### src/rtl/fetch_stage_pkg.sv
// Shared definitions for the instruction-fetch stage: fetch FSM states,
// datapath defaults and instruction-field positions used by the decoder side.
package fetch_stage_pkg;

    localparam int          BUS_W        = 32;
    localparam logic [31:0] RESET_PC_DEF = 32'h0000_0000;
    localparam int          PC_STEP_DEF  = 4;

    typedef enum logic [1:0] {
        S_REQ  = 2'd0,
        S_WAIT = 2'd1,
        S_HOLD = 2'd2,
        S_DROP = 2'd3
    } fetch_state_e;

    // Instruction word field boundaries
    localparam int FUNTYPE_HI = 31;
    localparam int FUNTYPE_LO = 30;
    localparam int FUNCODE_HI = 29;
    localparam int FUNCODE_LO = 28;
    localparam int RD_HI      = 27;
    localparam int RD_LO      = 24;

    function automatic logic [1:0] instr_funtype(input logic [31:0] instr);
        return instr[FUNTYPE_HI:FUNTYPE_LO];
    endfunction

    function automatic logic [1:0] instr_funcode(input logic [31:0] instr);
        return instr[FUNCODE_HI:FUNCODE_LO];
    endfunction

    function automatic logic [3:0] instr_rd(input logic [31:0] instr);
        return instr[RD_HI:RD_LO];
    endfunction

endpackage

### src/rtl/fetch_skid_reg.sv
// One-entry skid register holding a fetched word and its PC while the
// IF/ID output register is stalled by the decoder.
module fetch_skid_reg
    import fetch_stage_pkg::*;
#(
    parameter int BUS = BUS_W
) (
    input  logic           clk,
    input  logic           rst_n,
    input  logic           load,
    input  logic           unload,
    input  logic           flush,
    input  logic [31:0]    load_data,
    input  logic [BUS-1:0] load_pc,
    output logic           full,
    output logic [31:0]    data,
    output logic [BUS-1:0] pc
);

    // A load in the same cycle as unload/flush wins: the new word is kept.
    always_ff @(posedge clk or negedge rst_n) begin
        if (!rst_n) begin
            full <= 1'b0;
            data <= '0;
            pc   <= '0;
        end else begin
            if (unload || flush) begin
                full <= 1'b0;
            end
            if (load) begin
                full <= 1'b1;
                data <= load_data;
                pc   <= load_pc;
            end
        end
    end

endmodule

### src/rtl/fetch_stage.sv
// Instruction-fetch stage: owns the PC, issues single-outstanding memory reads,
// and presents fetched words to the decoder through the IF/ID register.
module fetch_stage
    import fetch_stage_pkg::*;
#(
    parameter int             BUS      = BUS_W,
    parameter logic [BUS-1:0] RESET_PC = BUS'(RESET_PC_DEF),
    parameter int             PC_STEP  = PC_STEP_DEF
) (
    input  logic           clk,
    input  logic           rst_n,
    output logic           imem_req,
    output logic [BUS-1:0] imem_addr,
    input  logic [31:0]    imem_rdata,
    input  logic           imem_valid,
    input  logic           branch_taken,
    input  logic [BUS-1:0] branch_target,
    input  logic           id_ready,
    output logic           if_valid,
    output logic [31:0]    if_instr,
    output logic [BUS-1:0] if_pc,
    output logic [31:0]    fetch_count
);

    localparam logic [BUS-1:0] STEP = BUS'(PC_STEP);

    fetch_state_e   state;
    logic           run;
    logic [BUS-1:0] pc;
    logic [BUS-1:0] pc_seq;
    logic           handoff;
    logic           out_free;
    logic           skid_load;
    logic           skid_unload;
    logic           skid_flush;
    logic           skid_full;
    logic [31:0]    skid_data;
    logic [BUS-1:0] skid_pc;

    assign pc_seq   = pc + STEP;
    assign handoff  = if_valid && id_ready;
    assign out_free = !if_valid || id_ready;

    // run holds off the first request until one clock after reset release,
    // so the request pulse only ever depends on registered state.
    assign imem_req  = run && (state == S_REQ);
    assign imem_addr = pc;

    assign skid_load   = (state == S_WAIT) && !branch_taken && imem_valid && !out_free;
    assign skid_unload = (state == S_HOLD) && !branch_taken && id_ready && skid_full;
    assign skid_flush  = (state == S_HOLD) && branch_taken;

    fetch_skid_reg #(
        .BUS (BUS)
    ) u_skid (
        .clk       (clk),
        .rst_n     (rst_n),
        .load      (skid_load),
        .unload    (skid_unload),
        .flush     (skid_flush),
        .load_data (imem_rdata),
        .load_pc   (pc),
        .full      (skid_full),
        .data      (skid_data),
        .pc        (skid_pc)
    );

    always_ff @(posedge clk or negedge rst_n) begin
        if (!rst_n) begin
            state       <= S_REQ;
            run         <= 1'b0;
            pc          <= RESET_PC;
            if_valid    <= 1'b0;
            if_instr    <= '0;
            if_pc       <= '0;
            fetch_count <= '0;
        end else begin
            run <= 1'b1;

            if (handoff) begin
                fetch_count <= fetch_count + 32'd1;
                if_valid    <= 1'b0;
            end

            case (state)
                S_REQ: begin
                    if (run) begin
                        state <= branch_taken ? S_DROP : S_WAIT;
                    end
                end
                S_WAIT: begin
                    if (branch_taken) begin
                        state <= imem_valid ? S_REQ : S_DROP;
                    end else if (imem_valid) begin
                        pc <= pc_seq;
                        if (out_free) begin
                            if_instr <= imem_rdata;
                            if_pc    <= pc;
                            if_valid <= 1'b1;
                            state    <= S_REQ;
                        end else begin
                            state <= S_HOLD;
                        end
                    end
                end
                S_HOLD: begin
                    if (branch_taken) begin
                        state <= S_REQ;
                    end else if (skid_unload) begin
                        if_instr <= skid_data;
                        if_pc    <= skid_pc;
                        if_valid <= 1'b1;
                        state    <= S_REQ;
                    end
                end
                S_DROP: begin
                    if (imem_valid) begin
                        state <= S_REQ;
                    end
                end
                default: state <= S_REQ;
            endcase

            // A redirect overrides any PC advance and flushes the output
            // register, even when the current word was just consumed.
            if (branch_taken) begin
                pc       <= branch_target;
                if_valid <= 1'b0;
            end
        end
    end

endmodule

### config.mk
export PLATFORM = asap7
export DESIGN_NAME = fetch_stage
export DESIGN_NICKNAME = d
export VERILOG_FILES = /design/src/rtl/fetch_stage_pkg.sv /design/src/rtl/fetch_skid_reg.sv /design/src/rtl/fetch_stage.sv
export SDC_FILE = /design/constraint.sdc
export NUM_CORES = 1
export LEC_CHECK = 0
export BUFFER_PORTS_ARGS = -buffer_cell BUFx2_ASAP7_75t_R
export CELL_PAD_IN_SITES_DETAIL_PLACEMENT = 2
export CELL_PAD_IN_SITES_GLOBAL_PLACEMENT = 2
export CORE_ASPECT_RATIO = 1.5
export CORE_MARGIN = 1.5
export CORE_UTILIZATION = 35
export CORNER = TC
export CTS_BUF_LIST = BUFx4_ASAP7_75t_R BUFx8_ASAP7_75t_R
export CTS_CLUSTER_SIZE = 28
export DETAILED_ROUTE_END_ITERATION = 16
export PLACE_DENSITY = 0.75
export SLEW_MARGIN = 25
export SYNTH_ARGS = -nofsm -noshare
export SYNTH_HDL_FRONTEND = slang
export SYNTH_SLANG_ARGS = --single-unit
### constraint.sdc
# times in ps, capacitances in fF
create_clock -name clk -period 350 [get_ports clk]
set_input_delay 70 -clock clk [delete_from_list [all_inputs] [get_ports clk]]
set_output_delay 70 -clock clk [all_outputs]
set_load 0.5 [all_outputs]
==> impl_metrics.csv, run 1 <==
group,metric,value,unit
status,status,"finished clean",
final_layout,final_cell_area,181,um2
power_and_ir_drop,power_frac_comb,37.8,%
cts,clockBufferDepth,2,
global_route,grt_max_degree,56,
global_route,grtUsagem4,2.68,%
timing,min_period_over_period,96.1,%
final_layout,area.growth.synth_to_final,23.9,%
final_layout,final_nets,1461,
floorplanning,die_y,28.0,um
floorplanning,die_w,19.7,um
setup_path,worstSetupStartpointType,"flip-flop",
synth,ys_seq_area_share,51.1,%
global_route,grt.busiest_layer,"M2",
cts,cts_resized,0,
placement,dp_hpwl,2820,um
global_route,grtUsagem3,17.2,%
power_and_ir_drop,power_density,13900,nW/um2
synth,synth_compound_area_share,18.2,%
placement,place_area,175,um2
power_and_ir_drop,vdd_drop_max,5480,uV
placement,place.gp.congestion,0.522,
synth,syn_inst,985,
setup_path,rrSetupSlack,14,ps
run,max-cap-violations,0,
timing,finalClockSkew,5.82,ps
timing,period_minus_slack,336,ps
timing,fmax,2970,MHz
cts,cts_max_level,4,
timing,setup_viol,0,
synth,synthAdderAreaFrac,0,%
power_and_ir_drop,p_seq_share,43.8,%
power_and_ir_drop,p_clk_share,18.4,%
floorplanning,fp-row-count,92,
setup_path,r2r-end,"fetch_count[10]",
detailed_routing,avgRoutedWirePerCell,2.36,um
min_path,min_path_type,"input port to async pin",
floorplanning,start_util,35.4,%
detailed_routing,postRouteAntennaNets,0,
detailed_routing,wirelength,3750,um
floorplanning,die_area,552,um2
detailed_routing,drc,0,
synth,ys_ff_latch,197,
timing,slew_viol_final,0,
power_and_ir_drop,p_leak,117,nW
synth,yosys_warnings,1,
global_route,grt_pass1_vias,10254,
synth,synth_area,146,um2
setup_path,path_class,"flip-flop to flip-flop",
power_and_ir_drop,p_int,1.66,mW
floorplanning,core_region_area,413,um2
setup_path,crit_start,"fetch_count[1]",
setup_path,worstPathRequired,400,ps
synth,synth_xor_area_share,4.89,%
synth,yosysTopAreaCell,"DFFASRHQNx1",
cts,cts_tree,"built",
setup_path,end_kind,"flip-flop",
detailed_routing,drt-pass1-iter-count,4,
power_and_ir_drop,power_switching,861,uW
timing,rsz0062_at_grt,"no",
power_and_ir_drop,total_power,2.52,mW
cts,clock_latency,68,ps
global_route,gr-total-overflow,0,
synth,synth_area_leaders,"DFFASRHQNx1 51%, AO21x1 7.4%, OA21x2 4.8%",
power_and_ir_drop,netSwitchingFraction,34.1,%
synth,synth.top_cell.area_share,51.1,%
synth,synth_comb_area_leader,"simple AND/OR/NAND/NOR gates",
setup_path,reg2reg_from,"fetch_count[1]",
cts,cts-root-buf,"BUFx8",
cts,postCtsSetupRepairBufs,0,
timing,tightest_slew,189,ps
final_layout,final_layout_size_suffix_gt1_share,32.7,%
cts,cts.sinks,197,
cts,clk_pin_slew,20,ps
cts,cts_made_buffers,17,
timing,setup-tns-final,0,ps
global_route,grt_pass1_wl,5810,um
global_route,m2_usage,18.2,%
synth,avgSynthCellArea,0.148,um2
global_route,grt_usage,8.24,%
synth,yosys.cell_types.count,25,
setup_path,endpoint,"fetch_count[10]",
setup_path,crit_fanout,6,
final_layout,antenna_cells,0,
placement,numPortBuffers,198,
synth,synth_simple_gate_area_share,18.9,%
detailed_routing,drt-vias-per-instance,6.54,
floorplanning,io_pins,199,
detailed_routing,first_iter_violations,261,
timing,hold_viol_final,0,
setup_path,rr_worst_depth,6,
detailed_routing,vias,10387,
cts,postCtsHoldBufs,0,
setup_path,cp.arrival,387,ps
timing,relSlewSlack,41.1,%
## sequential cells by signal, indices dropped and copies added (netlist names)
| register | flops |
|---|---|
| state | 2 |
| imem_addr | 32 |
| run | 1 |
| if_valid | 1 |
| u_skid.pc | 32 |
| u_skid.data | 32 |
| if_instr | 32 |
| fetch_count | 32 |
| if_pc | 32 |
| u_skid.full | 1 |
## cells in the final DEF, fill, tap and decap left out, types with 6 or more instances in the layout
cell	count
AND2x2	59
AND3x1	8
AO21x1	123
AOI211x1	33
BUFx2	197
BUFx3	37
BUFx6f	12
BUFx8	18
DFFASRHQNx1	197
INVx1	135
NAND2x1	67
NOR2x1	73
OA21x2	69
OAI21x1	15
OR2x2	9
OR3x1	33
OR4x1	30
OR5x1	22
TIEHIx1	198
XNOR2x1	6
XNOR2x2	38
## worst max-delay path, stage by stage (launching register included)
cell,delay [ps]
DFFASRHQNx1,71
OR3x1,38
OR4x2,51
BUFx3,27
OR5x1,62
OR3x1,40
XNOR2x2,31
## logic make-up after synthesis
group | count (synthesis)
compound gates | 249
xor+xnor | 44
flops | 197
other cells | 1
simple gates | 303
buf+inv | 191
## how the worst min path moves through the flow
stage           startpoint              to  slack [ps]
2_1_floorplan        rst_n  fetch_count[0]          49
3_3_place_gp   u_skid.full     u_skid.full          61
3_5_place_dp   u_skid.full     u_skid.full          62
4_1_cts              rst_n  u_skid.data[9]          12
5_1_grt              rst_n  u_skid.data[9]           7
6_report             rst_n  u_skid.data[9]           6
## layer usage
layer | vias to the layer above | wire (um)
M4 | 96 | 267
M3 | 429 | 1880
M2 | 6022 | 1500
M1 | 3840 | -
M6 | 0 | 0
M7 | - | 0
M5 | 0 | 105
## layout make-up
cell class	count	area (um2)
Fill cell	2579	232
Sequential cell	197	74.7
Multi-Input combinational cell	596	61.4
Timing Repair Buffer	247	19.5
Tie cell	198	8.66
Inverter	135	5.90
Tap cell	184	5.37
Clock buffer	18	3.15
Clock inverter	14	2.49
## metrics by stage
| stage | worst slack [ps] | cells | util, % | hold WS, ps |
|---|---|---|---|---|
| 2_1_floorplan | 31.8 | 1182 | - | 48.8 |
| 3_3_place_gp | 21.5 | 1557 | 42.5 | 61.2 |
| 3_5_place_dp | 18.8 | 1557 | 42.5 | 61.5 |
| 4_1_cts | 14.0 | 1589 | 43.8 | 11.9 |
| 5_1_grt | 5.12 | 1589 | 43.8 | 7.20 |
| 6_report | 13.5 | 1589 | 43.8 | 6.48 |
## Yosys cell counts
| cell | n |
|---|---|
| AND2x2 | 59 |
| AOI211x1 | 33 |
| NOR2x1 | 73 |
| OR3x1 | 33 |
| DFFASRHQNx1 | 197 |
| BUFx6f | 1 |
| NAND3x1 | 1 |
| AO221x1 | 1 |
| XNOR2x1 | 6 |
| OR4x2 | 1 |
| OA211x2 | 3 |
| OR5x1 | 22 |
| OA21x2 | 69 |
| OR2x2 | 9 |
| BUFx2 | 55 |
| XNOR2x2 | 38 |
| AO21x1 | 124 |
| AO22x1 | 3 |
| NAND2x1 | 67 |
| TIEHIx1 | 1 |
| AND3x1 | 8 |
| OR4x1 | 30 |
| INVx1 | 135 |
| OAI21x1 | 15 |
| AO31x2 | 1 |
## power groups by stage
| stage | registers (mW) | logic, mW | clock network, mW |
|---|---|---|---|
| after floorplan | 1.11 | 0.675 | 0 |
| after global placement | 1.12 | 0.952 | 0 |
| after detailed placement | 1.12 | 0.965 | 0 |
| after CTS | 1.11 | 0.970 | 0.476 |
| after global routing | 1.12 | 1.02 | 0.492 |
| final | 1.10 | 0.954 | 0.465 |
Note: power is estimated with default switching activity, not from simulation.
==> run 2, diff against run 1 <==
ABC_AREA = 1   (was default)
==> impl_metrics.csv, run 2 <==
group,metric,value,unit
cts,cts.sinks,197,
setup_path,slowest_stage,"DFFASRHQNx1",
cts,cts_max_level,4,
floorplanning,io_pins,199,
final_layout,final_cell_mix,"198 x TIEHIx1, 197 x DFFASRHQNx1, 197 x BUFx2, 191 x AO21x1, 157 x INVx1",
setup_path,r2r-end,"if_pc[22]",
setup_path,path_class,"flip-flop to flip-flop",
timing,period_minus_slack,334,ps
cts,postCtsHoldBufs,0,
setup_path,crit_start,"state[1]",
setup_path,endpoint,"if_pc[22]",
floorplanning,start_util,35.5,%
synth,synth_common_cells,"197 x DFFASRHQNx1, 191 x AO21x1, 157 x INVx1, 148 x NOR2x1, 102 x NAND2x1",
synth,avgSynthCellArea,0.139,um2
cts,cts_made_buffers,17,
synth,yosys.cell_types.count,30,
synth,synth.most_common_cell,"DFFASRHQNx1",
setup_path,worstPathRequired,400,ps
timing,slew_viol_final,0,
placement,place.gp.congestion,0.544,
floorplanning,die_w,20.7,um
detailed_routing,drt-pass1-iter-count,3,
setup_path,rr_worst_depth,7,
detailed_routing,first_iter_violations,178,
floorplanning,die_y,29.5,um
setup_path,critical_path_buf_inv_count,3,
setup_path,critical_path_depth,7,
synth,synth_area_leaders,"DFFASRHQNx1 45%, AO21x1 10%, NOR2x1 7.9%",
timing,rsz0062_at_grt,"no",
power_and_ir_drop,vdd_drop_max,4740,uV
setup_path,reg2reg_from,"state[1]",
power_and_ir_drop,power_density,14400,nW/um2
detailed_routing,avgRoutedWirePerCell,2.53,um
setup_path,cp.arrival,384,ps
synth,synthArstFlopShare,100,%
detailed_routing,wirelength,4490,um
timing,tightest_slew,121,ps
global_route,grt_max_degree,101,
setup_path,max_stage_delay,77,ps
final_layout,antenna_cells,0,
final_layout,final_common_cell,"TIEHIx1",
timing,relSlewSlack,62.3,%
detailed_routing,drc,0,
floorplanning,core_region_area,462,um2
setup_path,rrSetupSlack,16,ps
final_layout,layout.cells.non_filler,1774,
detailed_routing,postRouteAntennaNets,0,
timing,setup_viol,0,
synth,synth_area,164,um2
cts,clockBufferDepth,2,
final_layout,area.growth.synth_to_final,20.4,%
setup_path,crit_family,"buffers and inverters",
power_and_ir_drop,p_leak,133,nW
cts,clk_pin_slew,22,ps
setup_path,end_kind,"flip-flop",
cts,clock_latency,71,ps
detailed_routing,vias,11905,
global_route,grt_usage,8.92,%
final_layout,final_layout_size_suffix_gt1_share,23.0,%
timing,finalClockSkew,8.20,ps
setup_path,worstSetupStartpointType,"flip-flop",
synth,syn_inst,1185,
timing,min_period_over_period,95.5,%
global_route,grt_pass1_wl,6900,um
cts,cts_tree,"built",
synth,ys_seq_area_share,45.5,%
setup_path,crit_fanout,36,
run,max-cap-violations,0,
floorplanning,fp-row-count,97,
floorplanning,die_area,611,um2
timing,setup-tns-final,0,ps
synth,yosys_warnings,1,
synth,ys_ff_latch,197,
global_route,gr-total-overflow,0,
placement,dp_hpwl,3390,um
min_path,min_path_type,"input port to async pin",
synth,yosysTopAreaCell,"DFFASRHQNx1",
final_layout,final_nets,1636,
global_route,grt_pass1_vias,11877,
status,status,"finished clean",
synth,ys.flop_type,"DFFASRHQNx1",
detailed_routing,drt-vias-per-instance,6.71,
timing,fmax,2990,MHz
setup_path,crit_chain,"INVx3, BUFx3, NAND2x1, OR4x1, BUFx6f, AO21x1, OAI21x1",
timing,hold_viol_final,0,
synth,synth.top_cell.area_share,45.5,%
placement,place_inst,1741,
placement,numPortBuffers,198,
cts,cts-root-buf,"BUFx8",
==> run 2: area by class of cell <==
cell class	count	area [um2]
fill	2976	265
clock inverter	14	3.38
timing repair buffer	233	18.8
multi-input combinational	761	76.4
tie	198	8.66
inverter	159	7.03
sequential	197	74.7
tap	194	5.66
clock buffer	18	3.15
==> run 2: layer usage <==
metal  vias up  wire, um  GRT usage, %
M1        4393         -             -
M2        6940      1710          18.8
M3         471      2370          19.9
M4          99       297          2.51
M5           2       107          1.89
M6           0         0             0
M7           -         0             0
==> run 2: cell families after synthesis <==
group	after synthesis	share of synthesized area, %
compound gates	367	22.6
xor+xnor	38	3.71
buf+inv	226	7.98
flops	197	45.5
other cells	1	0.0266
simple gates	356	20.2
==> run 2: stage by stage <==
stage                     hold slack [ps]  cell area [um2]  total power, mW  worst slack, ps  utilization, %
final                                11.3              198             2.84             15.6            42.8
after global routing                 8.80              198             2.96             3.56            42.8
after CTS                            10.4              198             2.87             1.04            42.7
after detailed placement             56.6              191             2.37             14.4            41.3
after global placement               56.0              191             2.35             19.4            41.3
after floorplan                      48.8              173             2.02             35.7               -
==> run 2: worst min path at each step <==
stage | startpoint | endpoint | slack, ps | cells after the start
floorplan | rst_n | fetch_count[0] | 49 | 0
global placement | fetch_count[30] | fetch_count[30] | 56 | 1
detailed placement | if_pc[25] | if_pc[25] | 57 | 1
CTS | rst_n | if_instr[12] | 10 | 1
global route | rst_n | if_instr[6] | 9 | 1
finish | rst_n | if_instr[6] | 11 | 1
==> run 2: power by group <==
part	switching (mW)	internal, mW	total [mW]
Combinational	0.564	0.551	1.11
Clock	0.294	0.208	0.503
Sequential	0.228	0.997	1.23
Total	1.09	1.76	2.84
==> run 2: what timing repair did <==
action,CTS,global route
pin swaps,0,1
setup endpoints to repair,1,20
cloned,0,0
resized for setup,1,1
setup buffers,0,1
==> run 3, diff against run 2 <==
CORE_UTILIZATION = 39   (was 35)
PLACE_DENSITY = 0.82   (was 0.75)
RECOVER_POWER = 100   (was default)
==> impl_metrics.csv, run 3 (synthesis gave the netlist of run 2 again) <==
group,metric,value,unit
detailed_routing,avgRoutedWirePerCell,2.49,um
detailed_routing,drc,0,
cts,cts_max_level,4,
detailed_routing,vias,11933,
setup_path,crit_chain,"INVx3, NOR2x2, NAND2x2, NOR2x1, INVx1, AO21x2, NAND2x1, BUFx10, OAI21x1",
placement,place.gp.congestion,0.550,
cts,postCtsHoldBufs,0,
setup_path,slowest_stage,"DFFASRHQNx1",
timing,finalClockSkew,5.92,ps
timing,rsz0062_at_grt,"no",
setup_path,reg2reg_from,"state[1]",
global_route,grt_usage,9.64,%
cts,clk_pin_slew,21,ps
final_layout,nFillCells,2799,
power_and_ir_drop,p_seq_share,43.9,%
cts,cts_tree,"built",
timing,hold_viol_final,0,
timing,slew_viol_final,61,
floorplanning,core_region_area,416,um2
global_route,grtUsagem3,22.0,%
power_and_ir_drop,p_int,1.75,mW
global_route,grt.busiest_layer,"M3",
timing,min_period_over_period,96.8,%
run,max-cap-violations,0,
floorplanning,io_pins,199,
detailed_routing,postRouteAntennaNets,0,
timing,fmax,2950,MHz
timing,whs,17.1,ps
timing,setup-tns-final,0,ps
final_layout,final_cell_mix,"214 x BUFx2, 198 x TIEHIx1, 197 x DFFASRHQNx1, 191 x AO21x1, 158 x INVx1",
global_route,gr-total-overflow,0,
final_layout,final_nets,1633,
setup_path,crit_fanout,53,
global_route,m2_usage,19.9,%
setup_path,worstPathRequired,396,ps
power_and_ir_drop,vdd_drop_max,6480,uV
global_route,grt_pass1_wl,6790,um
power_and_ir_drop,p_clk_share,17.0,%
placement,place_ws,11.1,ps
power_and_ir_drop,power_frac_comb,39.1,%
cts,cts.sinks,197,
cts,clockBufferDepth,2,
cts,clock_latency,69,ps
floorplanning,die_w,19.8,um
final_layout,area.growth.synth_to_final,18.6,%
floorplanning,die_y,28.1,um
detailed_routing,first_iter_violations,205,
timing,setup_viol,0,
setup_path,path_class,"flip-flop to flip-flop",
setup_path,end_kind,"flip-flop",
cts,cts_made_buffers,17,
setup_path,crit_start,"state[1]",
floorplanning,fp-row-count,92,
final_layout,final_layout_size_suffix_gt1_share,22.7,%
global_route,grtUsagem4,2.73,%
detailed_routing,wirelength,4390,um
power_and_ir_drop,power_switching,1.06,mW
power_and_ir_drop,power_density,14400,nW/um2
placement,dp_hpwl,3340,um
timing,relSlewSlack,-2.32,%
power_and_ir_drop,p_leak,129,nW
detailed_routing,drt-vias-per-instance,6.78,
timing,period_minus_slack,339,ps
final_layout,antenna_cells,0,
min_path,min_from,"branch_target[19]",
floorplanning,die_area,556,um2
setup_path,max_stage_delay,79,ps
timing,timing.final.ws_setup,11.2,ps
min_path,min_path_type,"input port to flip-flop",
final_layout,final_common_cell,"BUFx2",
global_route,grt_max_degree,101,
global_route,grt_pass1_vias,11902,
placement,numPortBuffers,198,
status,violations,"max-slew violations",
setup_path,cp.arrival,385,ps
cts,cts-root-buf,"BUFx8",
timing,tightest_slew,327,ps
status,status,"finished, violations left",
setup_path,worstSetupStartpointType,"flip-flop",
detailed_routing,drt-pass1-iter-count,4,
floorplanning,start_util,39.5,%
power_and_ir_drop,netSwitchingFraction,37.7,%
==> run 3: critical path, delay by kind of cell, from the launching register on <==
family,cells,cell delay (ps)
AND/OR/NAND/NOR,4,68
buffers and inverters,3,92
AO/OA/AOI/OAI,2,54
flip-flops,1,79
==> run 3: final timing paths <==
check	slack, ps	depth (start not counted)	endpoint
setup / recovery	11	9	if_pc[3]
hold / removal	17	3	imem_addr[19]
setup reg to reg	11	9	if_pc[3]
hold reg to reg	56	1	if_pc[5]
max in group asynchronous	90	2	imem_addr[11]
min in group asynchronous	31	1	fetch_count[27]
==> run 3: power by group through the flow <==
stage / Clock [mW] / Sequential [mW] / Combinational [mW]
detailed placement: 0 / 1.25 / 1.11
global route: 0.501 / 1.25 / 1.17
CTS: 0.483 / 1.23 / 1.12
finish: 0.477 / 1.23 / 1.10
floorplan: 0 / 1.20 / 0.826
global placement: 0 / 1.25 / 1.09
==> run 3: final cells by class <==
| class | count | area (um2) | share of cell area (%) |
|---|---|---|---|
| tie | 198 | 8.66 | 4.45 |
| multi-input combinational | 761 | 76.3 | 39.2 |
| clock inverter | 13 | 2.04 | 1.05 |
| clock buffer | 19 | 3.32 | 1.71 |
| timing repair buffer | 230 | 17.4 | 8.92 |
| tap | 184 | 5.37 | 2.75 |
| inverter | 159 | 6.98 | 3.59 |
| sequential | 197 | 74.7 | 38.3 |
==> run 3: metal layers <==
layer | wire length, um | vias up | share of wire, %
M5 | 99 | 0 | 2.3
M4 | 325 | 81 | 7.4
M6 | 0 | 0 | 0
M1 | - | 4387 | -
M7 | 0 | - | 0
M3 | 2390 | 502 | 54
M2 | 1580 | 6963 | 36
==> run 3: stage by stage <==
| stage | instance area, um2 | cells | power, mW | util, % |
|---|---|---|---|---|
| 2_1_floorplan | 173 | 1382 | 2.02 | - |
| 6_report | 195 | 1761 | 2.81 | 46.8 |
| 5_1_grt | 195 | 1761 | 2.92 | 46.8 |
| 3_5_place_dp | 190 | 1726 | 2.36 | 45.7 |
| 4_1_cts | 195 | 1758 | 2.83 | 47.0 |
| 3_3_place_gp | 190 | 1726 | 2.34 | 45.7 |
==> run 3: timing repair <==
| item | in CTS | in global routing |
|---|---|---|
| endpoints found under the setup margin | 0 | 41 |
| setup buffers | 0 | 3 |
| gates resized for setup | 0 | 2 |
